**config.mk**
```make
export PLATFORM = asap7
export DESIGN_NAME = writeback
export DESIGN_NICKNAME = d
export VERILOG_FILES = /design/src/rtl/writeback_pkg.sv /design/src/rtl/writeback_load_align.sv /design/src/rtl/writeback.sv
export SDC_FILE = /design/constraint.sdc
export NUM_CORES = 1
export LEC_CHECK = 0
export ABC_AREA = 1
export BUFFER_PORTS_ARGS = -buffer_cell BUFx2_ASAP7_75t_R
export CAP_MARGIN = 10
export CORE_AREA = 1 1 14.4 14.6
export CORNER = BC
export CTS_CLUSTER_SIZE = 20
export DETAILED_ROUTE_END_ITERATION = 6
export DIE_AREA = 0 0 15.4 15.6
export GPL_ROUTABILITY_DRIVEN = 0
export PLACE_DENSITY = 0.82
export SLEW_MARGIN = 15
export SYNTH_ARGS = -nofsm -noshare
export SYNTH_HDL_FRONTEND = slang
export SYNTH_SLANG_ARGS = --single-unit
```
**constraint.sdc**
```tcl
# times in ps, capacitances in fF
create_clock -name clk -period 295 [get_ports clk]
set_input_delay 73.75 -clock clk [delete_from_list [all_inputs] [get_ports clk]]
set_output_delay 73.75 -clock clk [all_outputs]
set_load 1 [all_outputs]
```
**src/rtl/writeback_pkg.sv**
```systemverilog
// writeback_pkg: shared encodings for the writeback stage.
//   - write_select encodings (register-file write source)
//   - load_store_size encodings
//   - exception cause constants
//   - FSM state type and state constants
package writeback_pkg;

  // Register-file write source
  localparam logic [1:0] WS_ALU    = 2'b00;
  localparam logic [1:0] WS_CSR    = 2'b01;
  localparam logic [1:0] WS_LOAD   = 2'b10;
  localparam logic [1:0] WS_NEXTPC = 2'b11;

  // Memory access size (2'b11 is treated as a word)
  localparam logic [1:0] SZ_BYTE = 2'b00;
  localparam logic [1:0] SZ_HALF = 2'b01;
  localparam logic [1:0] SZ_WORD = 2'b10;

  // Exception causes
  localparam int unsigned EC_MISALIGNED_FETCH = 0;
  localparam int unsigned EC_ILLEGAL          = 2;
  localparam int unsigned EC_BREAKPOINT       = 3;
  localparam int unsigned EC_MISALIGNED_LOAD  = 4;
  localparam int unsigned EC_MISALIGNED_STORE = 6;
  localparam int unsigned EC_ECALL            = 11;

  // Sequencer states
  typedef logic [0:0] wb_state_t;
  localparam wb_state_t ST_RUN = 1'b0;
  localparam wb_state_t ST_WFI = 1'b1;

endpackage

```
**src/rtl/writeback_load_align.sv**
```systemverilog
// writeback_load_align: purely combinational load formatter.
//   data      - raw aligned 32-bit memory word
//   addr_lo   - byte offset of the access within the word
//   size      - access size (byte/half/word, 2'b11 treated as word)
//   is_signed - sign-extend (1) or zero-extend (0) sub-word loads
//   result    - lane-selected, extended value
module writeback_load_align
  import writeback_pkg::*;
(
  input  logic [31:0] data,
  input  logic [1:0]  addr_lo,
  input  logic [1:0]  size,
  input  logic        is_signed,
  output logic [31:0] result
);

  logic [31:0] byte_shift;
  logic [31:0] half_shift;

  // Move the addressed lane down to bit 0 before extending.
  assign byte_shift = data >> {addr_lo, 3'b000};
  assign half_shift = data >> {addr_lo[1], 4'b0000};

  always_comb begin
    result = data;
    case (size)
      SZ_BYTE: result = {{24{is_signed & byte_shift[7]}}, byte_shift[7:0]};
      SZ_HALF: result = {{16{is_signed & half_shift[15]}}, half_shift[15:0]};
      default: result = data;
    endcase
  end

endmodule

```
**src/rtl/writeback.sv**
```systemverilog
// writeback: final pipeline stage.
//   Inputs : registered entry from the memory stage (pc, next_pc, alu/csr/load
//            data, control flags, exception info), stall_in, interrupt request
//            and the trap vector / mret target from the CSR unit.
//   Outputs: register-file and CSR write ports, trap-entry / mret / retire
//            strobes, registered redirect to earlier stages, data_hazard rd
//            and stall_out.
//   Commit happens combinationally in the cycle an entry is presented; only
//   the sequencer state and the redirect are registered.
module writeback
  import writeback_pkg::*;
#(
  parameter bit IRQ_ENABLE = 1'b1,
  parameter int ECAUSE_W   = 4
) (
  input  logic                clk,
  input  logic                reset,
  input  logic [31:0]         pc_in,
  input  logic [31:0]         next_pc_in,
  input  logic [31:0]         alu_data_in,
  input  logic [31:0]         csr_data_in,
  input  logic [31:0]         load_data_in,
  input  logic [1:0]          load_store_size,
  input  logic                load_signed,
  input  logic [1:0]          write_select_in,
  input  logic [4:0]          rd_addr_in,
  input  logic [11:0]         csr_addr_in,
  input  logic                mret_in,
  input  logic                wfi_in,
  input  logic                valid_in,
  input  logic                exception_in,
  input  logic [ECAUSE_W-1:0] ecause_in,
  input  logic                stall_in,
  input  logic                irq_pending,
  input  logic [ECAUSE_W-1:0] irq_cause,
  input  logic [31:0]         mtvec_in,
  input  logic [31:0]         mepc_in,
  output logic [4:0]          data_hazard,
  output logic                rf_we,
  output logic [4:0]          rf_waddr,
  output logic [31:0]         rf_wdata,
  output logic                csr_we,
  output logic [11:0]         csr_waddr,
  output logic [31:0]         csr_wdata,
  output logic                trap_out,
  output logic [31:0]         trap_epc,
  output logic [31:0]         trap_cause,
  output logic                mret_out,
  output logic                retire,
  output logic                redirect,
  output logic [31:0]         redirect_addr,
  output logic                stall_out
);

  wb_state_t   state_reg;
  wb_state_t   state_next;
  logic        running;
  logic        take_irq;
  logic        commit;
  logic        commit_ok;   // committed and not excepting
  logic        trap;
  logic [31:0] load_value;

  writeback_load_align u_load_align (
    .data      (load_data_in),
    .addr_lo   (alu_data_in[1:0]),
    .size      (load_store_size),
    .is_signed (load_signed),
    .result    (load_value)
  );

  assign running  = (state_reg == ST_RUN);
  // An interrupt steals the presented entry; it is replayed after the handler.
  assign take_irq = IRQ_ENABLE && irq_pending && valid_in && !stall_in && running;
  assign commit   = valid_in && !stall_in && running && !take_irq;
  assign commit_ok = commit && !exception_in;
  assign trap     = take_irq || (commit && exception_in);

  // Register-file port
  always_comb begin
    rf_wdata = alu_data_in;
    case (write_select_in)
      WS_CSR:    rf_wdata = csr_data_in;
      WS_LOAD:   rf_wdata = load_value;
      WS_NEXTPC: rf_wdata = next_pc_in;
      default:   rf_wdata = alu_data_in;
    endcase
  end
  assign rf_we    = commit_ok && (rd_addr_in != 5'd0) && !trap;
  assign rf_waddr = rd_addr_in;

  // CSR port
  assign csr_we    = commit_ok && (write_select_in == WS_CSR);
  assign csr_waddr = csr_addr_in;
  assign csr_wdata = alu_data_in;

  // Trap / mret / retire strobes
  assign trap_out   = trap;
  assign trap_epc   = pc_in;
  assign trap_cause = take_irq ? {1'b1, {(31-ECAUSE_W){1'b0}}, irq_cause}
                               : {{(32-ECAUSE_W){1'b0}}, ecause_in};
  assign mret_out   = commit_ok && mret_in;
  assign retire     = commit_ok;

  assign data_hazard = (valid_in && !exception_in && running) ? rd_addr_in : 5'd0;
  assign stall_out   = stall_in || (state_reg == ST_WFI);

  // Any pending interrupt wakes the core, even if interrupts are not taken.
  always_comb begin
    state_next = state_reg;
    if (running) begin
      if (commit_ok && wfi_in)
        state_next = ST_WFI;
    end else if (irq_pending) begin
      state_next = ST_RUN;
    end
  end

  always_ff @(posedge clk or posedge reset) begin
    if (reset) begin
      state_reg     <= ST_RUN;
      redirect      <= 1'b0;
      redirect_addr <= 32'd0;
    end else begin
      state_reg <= state_next;
      redirect  <= trap || mret_out;
      if (trap)
        redirect_addr <= mtvec_in & ~32'h3;
      else if (mret_out)
        redirect_addr <= mepc_in;
      else
        redirect_addr <= 32'd0;
    end
  end

endmodule

```
==> run_results.csv, run 1 <==
group,metric,value,unit
drt,detail_route.first_pass.iterations,4,
timing,fin_worst_hold_slack,42.1,ps
logic_synthesis,synth_top_cell_by_area,"DFFASRHQNx1",
logic_synthesis,synth-compound-area-share,0.362,
setup_path,critPathKind,"in -> out",
setup_path,setup.worst_path.start_class,"input port",
timing,rsz_0062_raised_after_global_routing,"no",
place,dp_slack,7.21,ps
clocking,clk-insertion-delay-late,40,ps
die,die_height,15.6,µm
finish,most-common-layout-cells,"333 x BUFx2, 54 x INVx1, 53 x OAI21x1, 41 x NOR2x1, 41 x AO21x1",
timing,max_freq,3.42,GHz
timing,finalSetupViolCount,0,
global_routing,first_global_vias,5903,
clocking,ctsRootBufferMaster,"BUFx4",
setup_path,ff2ff_path_depth,5,
timing,final.period_utilization,0.991,
setup_path,timing.rr.start,"state_reg",
timing,tns,0,ps
drt,drcViolationCount,0,
finish,post_route_cells_drive_above_1_share,0.488,
finish,layout-area-overhead-vs-synth,39.1,%
global_routing,grt_pass1_wl,3100,µm
die,floorplan.die_area,240,µm²
setup_path,reg2reg_setup_slack,96,ps
setup_path,worst_r2r_endpoint,"redirect_addr[25]",
finish,largest_reg_flops,32,
finish,layout_commonest_cell,"BUFx2",
drt,wl,2140,µm
global_routing,grt_remaining_overflow,0,
logic_synthesis,ys_top_cells_by_area,"DFFASRHQNx1 22%, BUFx2 17%, OAI21x1 11%, AOI21x1 7.3%, AO21x1 6.2%",
timing,transition_at_the_pin_with_the_smallest_max_transition_slack,88.8,ps
logic_synthesis,adder_cell_fraction_of_synth_area,0,
timing,timing.final.max_slew_violations,0,
clocking,clkTransAtPathRegs,16,ps
drt,dr_total_vias,6097,
setup_path,crit_end,"rf_wdata[14]",
setup_path,critPathArrivalTime,219,ps
setup_path,timing.critical_path.to_type,"output pin",
run,cap_viol_max_count,0,
drt,route.detailed.vias_per_inst,6.62,
logic_synthesis,syn_inst,537,
global_routing,pin_count_of_the_biggest_net_entering_global_routing,35,
logic_synthesis,synth_largest_type_area_fraction,0.224,
setup_path,worstPathRequired,221,ps
setup_path,crit_fanout,19,
die,placement_rows,50,
logic_synthesis,synth-xor-area-share,0,
finish,net_total_in_the_final_layout,1083,
die,coreArea,180,µm²
finish,finalCoreUtilization,0.446,
logic_synthesis,postSynthRegisterBits,34,
clocking,clockBufferDepth,2,
die,die_outline_width,15.4,µm
clocking,hold_fix_buffers_cts,0,
place,buffer_ports.inserted,333,
drt,antenna_left,0,
clocking,cts-htree-levels,2,
die,num_io_pins,451,
logic_synthesis,synth_comb_area_leader,"compound AO/OA/AOI/OAI gates",
timing,final_period_minus_worst_setup_slack,292,ps
timing,final_critical_path_setup_slack,2.68,ps
pwr,power.density,6370,nW/µm²
pwr,cellLeakagePower,40.8,nW
drt,initialDrtViolationCount,130,
hold_path,hold_path_class,"in -> reg",
pwr,peakVddDrop,2.00,mV
timing,hold_viol,0,
logic_synthesis,post_synth_and_or_nand_nor_area_fraction,0.182,
die,floorplan.initialDensity,0.320,
run_status,run_status,"complete, no violations",
drt,m4_wirelength,352,µm
clocking,cts_inserted_buffers,5,
finish,num_antenna_cells,0,
setup_path,crit_start,"alu_data_in[1]",
drt,dr_wl_m3,818,µm
logic_synthesis,synth_area,57.7,µm²
logic_synthesis,synth_cell_types,26,
timing,relSlewSlack,0.722,
finish,final_cells,921,
clocking,cts_num_sinks,34,
place,dp_hpwl,1880,µm
logic_synthesis,syn_area_per_cell,0.107,µm²
place,dpl.cell_count,913,
global_routing,grt.total_usage,0.101,
logic_synthesis,ys.warnings.count,1,
clocking,cts_tree,"done",
hold_path,holdCritStartpoint,"mepc_in[0]",
drt,routedLengthm2,631,µm
drt,wl_per_cell,2.32,µm
timing,fin_skew,1.42,ps
logic_synthesis,synth.yosys.seq_area_share,0.224,
==> timing repair <==
item | 4_1_cts | 5_1_grt
endpoints found under the setup margin | 0 | 8
gates resized for setup | 0 | 1
setup buffers | 0 | 1
==> metrics by stage <==
stage | cell area (µm²) | total power, mW
after global routing | 80.2 | 0.530
after global placement | 79.4 | 0.406
after floorplan | 60.2 | 0.303
after detailed placement | 79.4 | 0.407
after CTS | 80.1 | 0.511
final | 80.2 | 0.511
==> report_power, final <==
group / switching [mW] / total [mW] / internal, mW / leakage, nW
clock: 0.0585 / 0.106 / 0.0471 / 0.489
sequential: 0.00248 / 0.119 / 0.116 / 3.53
combinational: 0.145 / 0.287 / 0.142 / 36.8
total: 0.206 / 0.511 / 0.305 / 40.8
==> area by class of cell <==
| class | instances | area [µm²] |
|---|---|---|
| fill | 956 | 99.8 |
| clock buffer | 6 | 0.583 |
| multi-input combinational | 301 | 31.3 |
| clock inverter | 1 | 0.0875 |
| tap | 100 | 2.92 |
| tie | 61 | 2.67 |
| inverter | 59 | 2.70 |
| timing repair buffer | 359 | 27.0 |
| sequential | 34 | 12.9 |
==> how the worst min path moves through the flow <==
stage / end / slack (ps) / depth (start not counted)
floorplan: state_reg / 56 / 2
global placement: state_reg / 59 / 2
detailed placement: state_reg / 58 / 2
CTS: redirect_addr[0] / 43 / 2
global route: redirect_addr[3] / 42 / 2
finish: redirect_addr[0] / 42 / 2
==> critical path, stage by stage <==
cell and delay, ps:
BUFx2 13, INVx1 16, BUFx6f 23, NOR2x1 15, AO21x1 23, OAI22x1 11
OAI21x1 10, AOI21x1 11, BUFx2 15
==> layer usage <==
layer / vias to the layer above / part of all wire / GRT usage
M7: - / 0 / 0
M3: 648 / 0.38 / 0.170
M1: 2200 / - / -
M6: 2 / 0.0075 / 0.00752
M5: 12 / 0.15 / 0.0750
M2: 2880 / 0.30 / 0.194
M4: 355 / 0.16 / 0.0642
==> synth_stat cells <==
library cell	n
AO21x2	1
NOR2x1	41
TIELOx1	1
AOI221x1	4
NAND2x1	34
NOR2x2	1
DFFASRHQNx1	34
BUFx2	132
AOI21x1	36
BUFx3	5
INVx5	1
AO221x1	1
INVx2	4
TIEHIx1	1
NAND2x2	1
OAI21x1	53
OR5x1	1
AND3x1	13
AO21x1	41
INVx1	54
BUFx6f	4
AO32x1	30
AO22x1	9
OAI22x1	7
AOI22x1	1
AND2x2	27
==> kinds of logic (layout without fill, tap and decap cells) <==
| kind of cell | after synthesis | in the layout |
|---|---|---|
| simple gates | 118 | 118 |
| other cells | 2 | 61 |
| buf+inv | 200 | 425 |
| flops | 34 | 34 |
| compound gates | 183 | 183 |
Power figures use the tool's default switching activity.
==> inputs of run 2 (changes only) <==
--- a/config.mk
+++ b/config.mk
@@ -15,6 +15,7 @@
 export DIE_AREA = 0 0 15.4 15.6
 export GPL_ROUTABILITY_DRIVEN = 0
 export PLACE_DENSITY = 0.82
+export SETUP_SLACK_MARGIN = 40.0
 export SLEW_MARGIN = 15
 export SYNTH_ARGS = -nofsm -noshare
 export SYNTH_HDL_FRONTEND = slang
==> run 2 against run 1 <==
Effect of this change: clock skew up 1.1 ps; die area unchanged; routed wire length up 2.7%; clock power up 34%; critical path type unchanged; sequential share of layout area down 0.61 points; global-route usage up 0.26 points; via count up 2.6%; register-to-register slack better by 23 ps; power up 11%; first-iteration DRC count down 13%; combinational power up 7%.
==> run_results.csv, run 2 (same netlist as run 1, synthesis figures left out) <==
group,metric,value,unit
die,die_height,15.6,µm
finish,net_total_in_the_final_layout,1094,
die,coreArea,180,µm²
clocking,cts_num_sinks,34,
setup_path,critPathMaxStageDelay,18,ps
setup_path,path_buf_inv,5,
setup_path,critPathArrivalTime,201,ps
global_routing,first_global_vias,6142,
setup_path,worstPathRequired,221,ps
timing,hold_viol,0,
timing,fin_skew,2.47,ps
clocking,clockBufferDepth,2,
setup_path,worst_path_dominant_cell_family,"buffers and inverters",
setup_path,setup.worst_path.start_class,"input port",
timing,fin_worst_hold_slack,42.6,ps
drt,dr_total_vias,6255,
finish,post_route_cells_drive_above_1_share,0.509,
global_routing,grt.total_usage,0.104,
pwr,peakVddDrop,2.59,mV
hold_path,hold_path_class,"in -> reg",
clocking,hold_fix_buffers_cts,0,
finish,most-common-layout-cells,"301 x BUFx2, 53 x OAI21x1, 53 x BUFx3, 51 x INVx1, 40 x AO21x1",
clocking,cts-htree-levels,2,
setup_path,crit_slowest_cell,"BUFx3",
clocking,ctsRootBufferMaster,"BUFx4",
drt,drcViolationCount,0,
clocking,cts_tree,"done",
drt,antenna_left,0,
setup_path,timing.critical_path.to_type,"output pin",
timing,timing.final.max_slew_violations,0,
timing,final_period_minus_worst_setup_slack,275,ps
finish,n_fill_cell,928,
global_routing,grt_remaining_overflow,0,
clocking,clkTransAtPathRegs,16,ps
finish,num_antenna_cells,0,
die,die_outline_width,15.4,µm
timing,relSlewSlack,0.613,
die,num_io_pins,451,
timing,final.period_utilization,0.932,
timing,tns,0,ps
setup_path,ff2ff_path_depth,5,
finish,layout-area-overhead-vs-synth,44.6,%
drt,wl_per_cell,2.35,µm
pwr,cellLeakagePower,44.2,nW
timing,rsz_0062_raised_after_global_routing,"yes",
die,placement_rows,50,
global_routing,grt_pass1_wl,3180,µm
drt,initialDrtViolationCount,113,
place,dp_hpwl,1900,µm
drt,wl,2190,µm
timing,finalSetupViolCount,0,
drt,detail_route.first_pass.iterations,3,
hold_path,worst_hold_path.num_cells,2,
global_routing,pin_count_of_the_biggest_net_entering_global_routing,34,
setup_path,crit_fanout,8,
finish,layout_commonest_cell,"BUFx2",
die,floorplan.initialDensity,0.320,
clocking,cts_inserted_buffers,5,
clocking,clk-insertion-delay-late,41,ps
die,floorplan.die_area,240,µm²
setup_path,critPathKind,"in -> out",
finish,largest_reg_flops,32,
timing,transition_at_the_pin_with_the_smallest_max_transition_slack,124,ps
pwr,power.density,6790,nW/µm²
run_status,run_status,"complete, no violations",
place,buffer_ports.inserted,333,
drt,route.detailed.vias_per_inst,6.70,
timing,max_freq,3.64,GHz
setup_path,path_depth,11,
setup_path,cp_cell_sequence,"BUFx12f -> INVx4 -> NAND2x2 -> AOI21x1 -> OAI21x1 -> BUFx3 -> NOR2x2 -> BUFx6f -> OAI21x1 -> AOI21x1 -> BUFx3",
run,cap_viol_max_count,0,
run 2: cell types whose count changed in the layout (fill, tap and decap cells not counted), moves of 2 or more:
cell / previous run / this run
NOR2x1: 41 / 37
BUFx12f: 0 / 3
BUFx6f: 8 / 12
INVx4: 1 / 3
NOR2x2: 1 / 5
INVx1: 54 / 51
BUFx3: 19 / 53
BUFx2: 333 / 301
run 2: final cells by class:
type	count	area [µm²]	area share
Clock buffer	7	0.919	0.0110
Tie cell	61	2.67	0.0320
Sequential cell	34	12.9	0.155
Inverter	59	2.81	0.0338
Multi-Input combinational cell	301	31.8	0.382
Tap cell	100	2.92	0.0350
Timing Repair Buffer	370	29.2	0.351
Clock inverter	1	0.0875	0.00105
run 2: worst paths after layout:
kind,startpoint,endpoint,slack (ps)
worst min register to register,state_reg,state_reg,68
max in group asynchronous,reset,redirect_addr[25],170
worst min-delay path,mepc_in[1],redirect_addr[1],43
worst max register to register,state_reg,redirect_addr[25],119
worst max-delay path,alu_data_in[0],rf_wdata[14],20
min in group asynchronous,reset,redirect_addr[14],60
run 2: routing by layer:
metal	routed length [µm]	global-route usage
M5	295	0.0700
M4	366	0.0592
M2	658	0.212
M3	857	0.174
M7	0	0
M6	15	0.00700
run 2: timing repair:
| item | 4_1_cts | 5_1_grt |
|---|---|---|
| gates cloned | 1 | 0 |
| endpoints found under the hold margin | 0 | 0 |
| endpoints found under the setup margin | 39 | 36 |
| pin swaps | 25 | 12 |
| setup buffers | 8 | 0 |
| gates resized for setup | 57 | 11 |
run 2: where the power goes:
part,internal [mW],switching [mW],leakage (nW)
combinational,0.156,0.150,39.9
clock,0.0805,0.0614,0.826
sequential,0.116,0.00245,3.53
total,0.353,0.213,44.2
run 2: through the flow:
stage	area [µm²]	setup WS, ps	instances	power, mW	util
6_report	83.4	20.0	933	0.566	0.463
2_1_floorplan	60.6	22.1	596	0.305	-
3_3_place_gp	79.7	3.72	916	0.407	0.443
4_1_cts	83.1	21.5	933	0.565	0.462
5_1_grt	83.4	16.2	933	0.587	0.463
3_5_place_dp	79.7	3.56	916	0.409	0.443
==> inputs of run 3 (changes only) <==
--- a/config.mk
+++ b/config.mk
@@ -10,12 +10,11 @@
 export CAP_MARGIN = 10
 export CORE_AREA = 1 1 14.4 14.6
 export CORNER = BC
-export CTS_CLUSTER_SIZE = 20
 export DETAILED_ROUTE_END_ITERATION = 6
 export DIE_AREA = 0 0 15.4 15.6
 export GPL_ROUTABILITY_DRIVEN = 0
 export PLACE_DENSITY = 0.82
-export SETUP_SLACK_MARGIN = 40.0
+export SETUP_SLACK_MARGIN = 2.0
 export SLEW_MARGIN = 15
 export SYNTH_ARGS = -nofsm -noshare
 export SYNTH_HDL_FRONTEND = slang
==> run 3 against run 2 <==
Effect of this change: non-clock buffer count decreased by 9; combinational power decreased by 6%; critical path depth decreased by 2; sequential share of layout area increased by 0.56 points; cell area decreased by 3.5%; routed wire length decreased by 1.4%; sequential cell count unchanged; first-iteration DRC count increased by 35%; critical path type unchanged; largest cell class unchanged.
==> run_results.csv, run 3 (same netlist as run 1, synthesis figures left out) <==
group,metric,value,unit
run_status,run_status,"complete, no violations",
global_routing,grt.total_usage,0.101,
die,die_outline_width,15.4,µm
finish,largest_reg_flops,32,
clocking,ctsRootBufferMaster,"BUFx4",
drt,wl_per_cell,2.34,µm
timing,finalSetupViolCount,0,
setup_path,cp_cell_sequence,"BUFx2 -> INVx1 -> BUFx6f -> NOR2x1 -> AO21x1 -> OAI22x1 -> OAI21x1 -> AOI21x1 -> BUFx2",
setup_path,ff2ff_path_depth,5,
clocking,hold_fix_buffers_cts,0,
die,num_io_pins,451,
finish,n_fill_cell,956,
pwr,cellLeakagePower,41.0,nW
finish,final_design_area_no_fill,80.5,µm²
setup_path,crit_start,"alu_data_in[1]",
timing,fin_skew,1.40,ps
finish,num_antenna_cells,0,
finish,sequential_cell_area,12.9,µm²
clocking,cts_num_sinks,34,
setup_path,crit_end,"rf_wdata[14]",
drt,dr_total_vias,6136,
timing,hold_viol,0,
setup_path,crit_slowest_cell,"AO21x1",
run,cap_viol_max_count,0,
setup_path,cpMostUsedCell,"BUFx2",
timing,final.period_utilization,0.982,
setup_path,crit_fanout,10,
setup_path,reg2reg_setup_slack,96,ps
timing,rsz_0062_raised_after_global_routing,"yes",
die,coreArea,180,µm²
die,die_height,15.6,µm
global_routing,grt_pass1_wl,3100,µm
timing,final_critical_path_setup_slack,5.37,ps
drt,routedLengthm2,642,µm
drt,wl,2160,µm
setup_path,critPathArrivalTime,216,ps
setup_path,critPathMaxStageDelay,23,ps
place,dpl.cell_count,913,
place,dp_slack,7.21,ps
clocking,cts-htree-levels,2,
setup_path,timing.critical_path.to_type,"output pin",
clocking,clockBufferDepth,2,
global_routing,first_global_vias,5903,
clocking,cts_inserted_buffers,5,
global_routing,pin_count_of_the_biggest_net_entering_global_routing,35,
setup_path,critPathKind,"in -> out",
drt,initialDrtViolationCount,153,
finish,layout-area-overhead-vs-synth,39.5,%
drt,drcViolationCount,0,
die,placement_rows,50,
setup_path,timing.rr.start,"state_reg",
drt,antenna_left,0,
drt,route.detailed.vias_per_inst,6.65,
clocking,cts_tree,"done",
finish,net_total_in_the_final_layout,1085,
hold_path,worst_hold_path.num_cells,2,
finish,multi_input_comb_area,31.3,µm²
pwr,power.density,6370,nW/µm²
place,buffer_ports.inserted,333,
timing,max_freq,3.45,GHz
pwr,total_chip_power,0.513,mW
timing,timing.final.max_slew_violations,0,
finish,final_cells,923,
hold_path,hold_path_class,"in -> reg",
timing,transition_at_the_pin_with_the_smallest_max_transition_slack,86.7,ps
timing,tns,0,ps
clocking,clkTransAtPathRegs,16,ps
finish,layout_commonest_cell,"BUFx2",
setup_path,setup.worst_path.start_class,"input port",
finish,most-common-layout-cells,"334 x BUFx2, 53 x INVx1, 53 x OAI21x1, 41 x NOR2x1, 41 x AO21x1",
finish,post_route_cells_drive_above_1_share,0.491,
die,floorplan.initialDensity,0.320,
die,floorplan.die_area,240,µm²
setup_path,worst_r2r_endpoint,"redirect_addr[18]",
place,dp_hpwl,1880,µm
global_routing,grt_remaining_overflow,0,
place,post_dp_area,79.4,µm²
timing,final_period_minus_worst_setup_slack,290,ps
setup_path,worstPathRequired,221,ps
timing,relSlewSlack,0.729,
pwr,peakVddDrop,2.00,mV
drt,dr_wl_m3,828,µm
drt,detail_route.first_pass.iterations,4,
finish,finalCoreUtilization,0.447,
clocking,clk-insertion-delay-late,40,ps
drt,m4_wirelength,355,µm
timing,fin_worst_hold_slack,42.6,ps
## run 3: routing by layer
layer,part of all wire,GRT usage,vias up
M7,0.00046,0,-
M6,0.0079,0.00752,4
M5,0.15,0.0750,16
M4,0.16,0.0642,359
M3,0.38,0.170,659
M2,0.30,0.194,2894
M1,-,-,2204
## run 3: critical path, delay by kind of cell
| family | cells | cell delay [ps] |
|---|---|---|
| buffers and inverters | 4 | 69 |
| AO/OA/AOI/OAI | 4 | 55 |
| AND/OR/NAND/NOR | 1 | 13 |
## run 3: where the power goes
part	leakage (nW)	internal [mW]	switching (mW)
sequential	3.53	0.116	0.00249
combinational	37.0	0.143	0.146
clock	0.489	0.0471	0.0587
## run 3: worst min path at each step
stage	from	to	slack (ps)
floorplan	state_reg	state_reg	56
CTS	mepc_in[0]	redirect_addr[0]	43
global placement	state_reg	state_reg	59
finish	mepc_in[0]	redirect_addr[0]	43
detailed placement	state_reg	state_reg	58
global route	mtvec_in[3]	redirect_addr[3]	42
## run 3: timing repair
action / CTS / global route
setup buffers: 0 / 1
setup endpoints to repair: 0 / 14
gates resized for setup: 0 / 4
## run 3: cell type report
type	count	area share
flip-flops and latches	34	0.160
multi-input cells	301	0.390
clock inverters	1	0.00109
repair buffers	361	0.339
clock buffers	6	0.00725
inverters	59	0.0337
tie cells	61	0.0332
well taps	100	0.0362
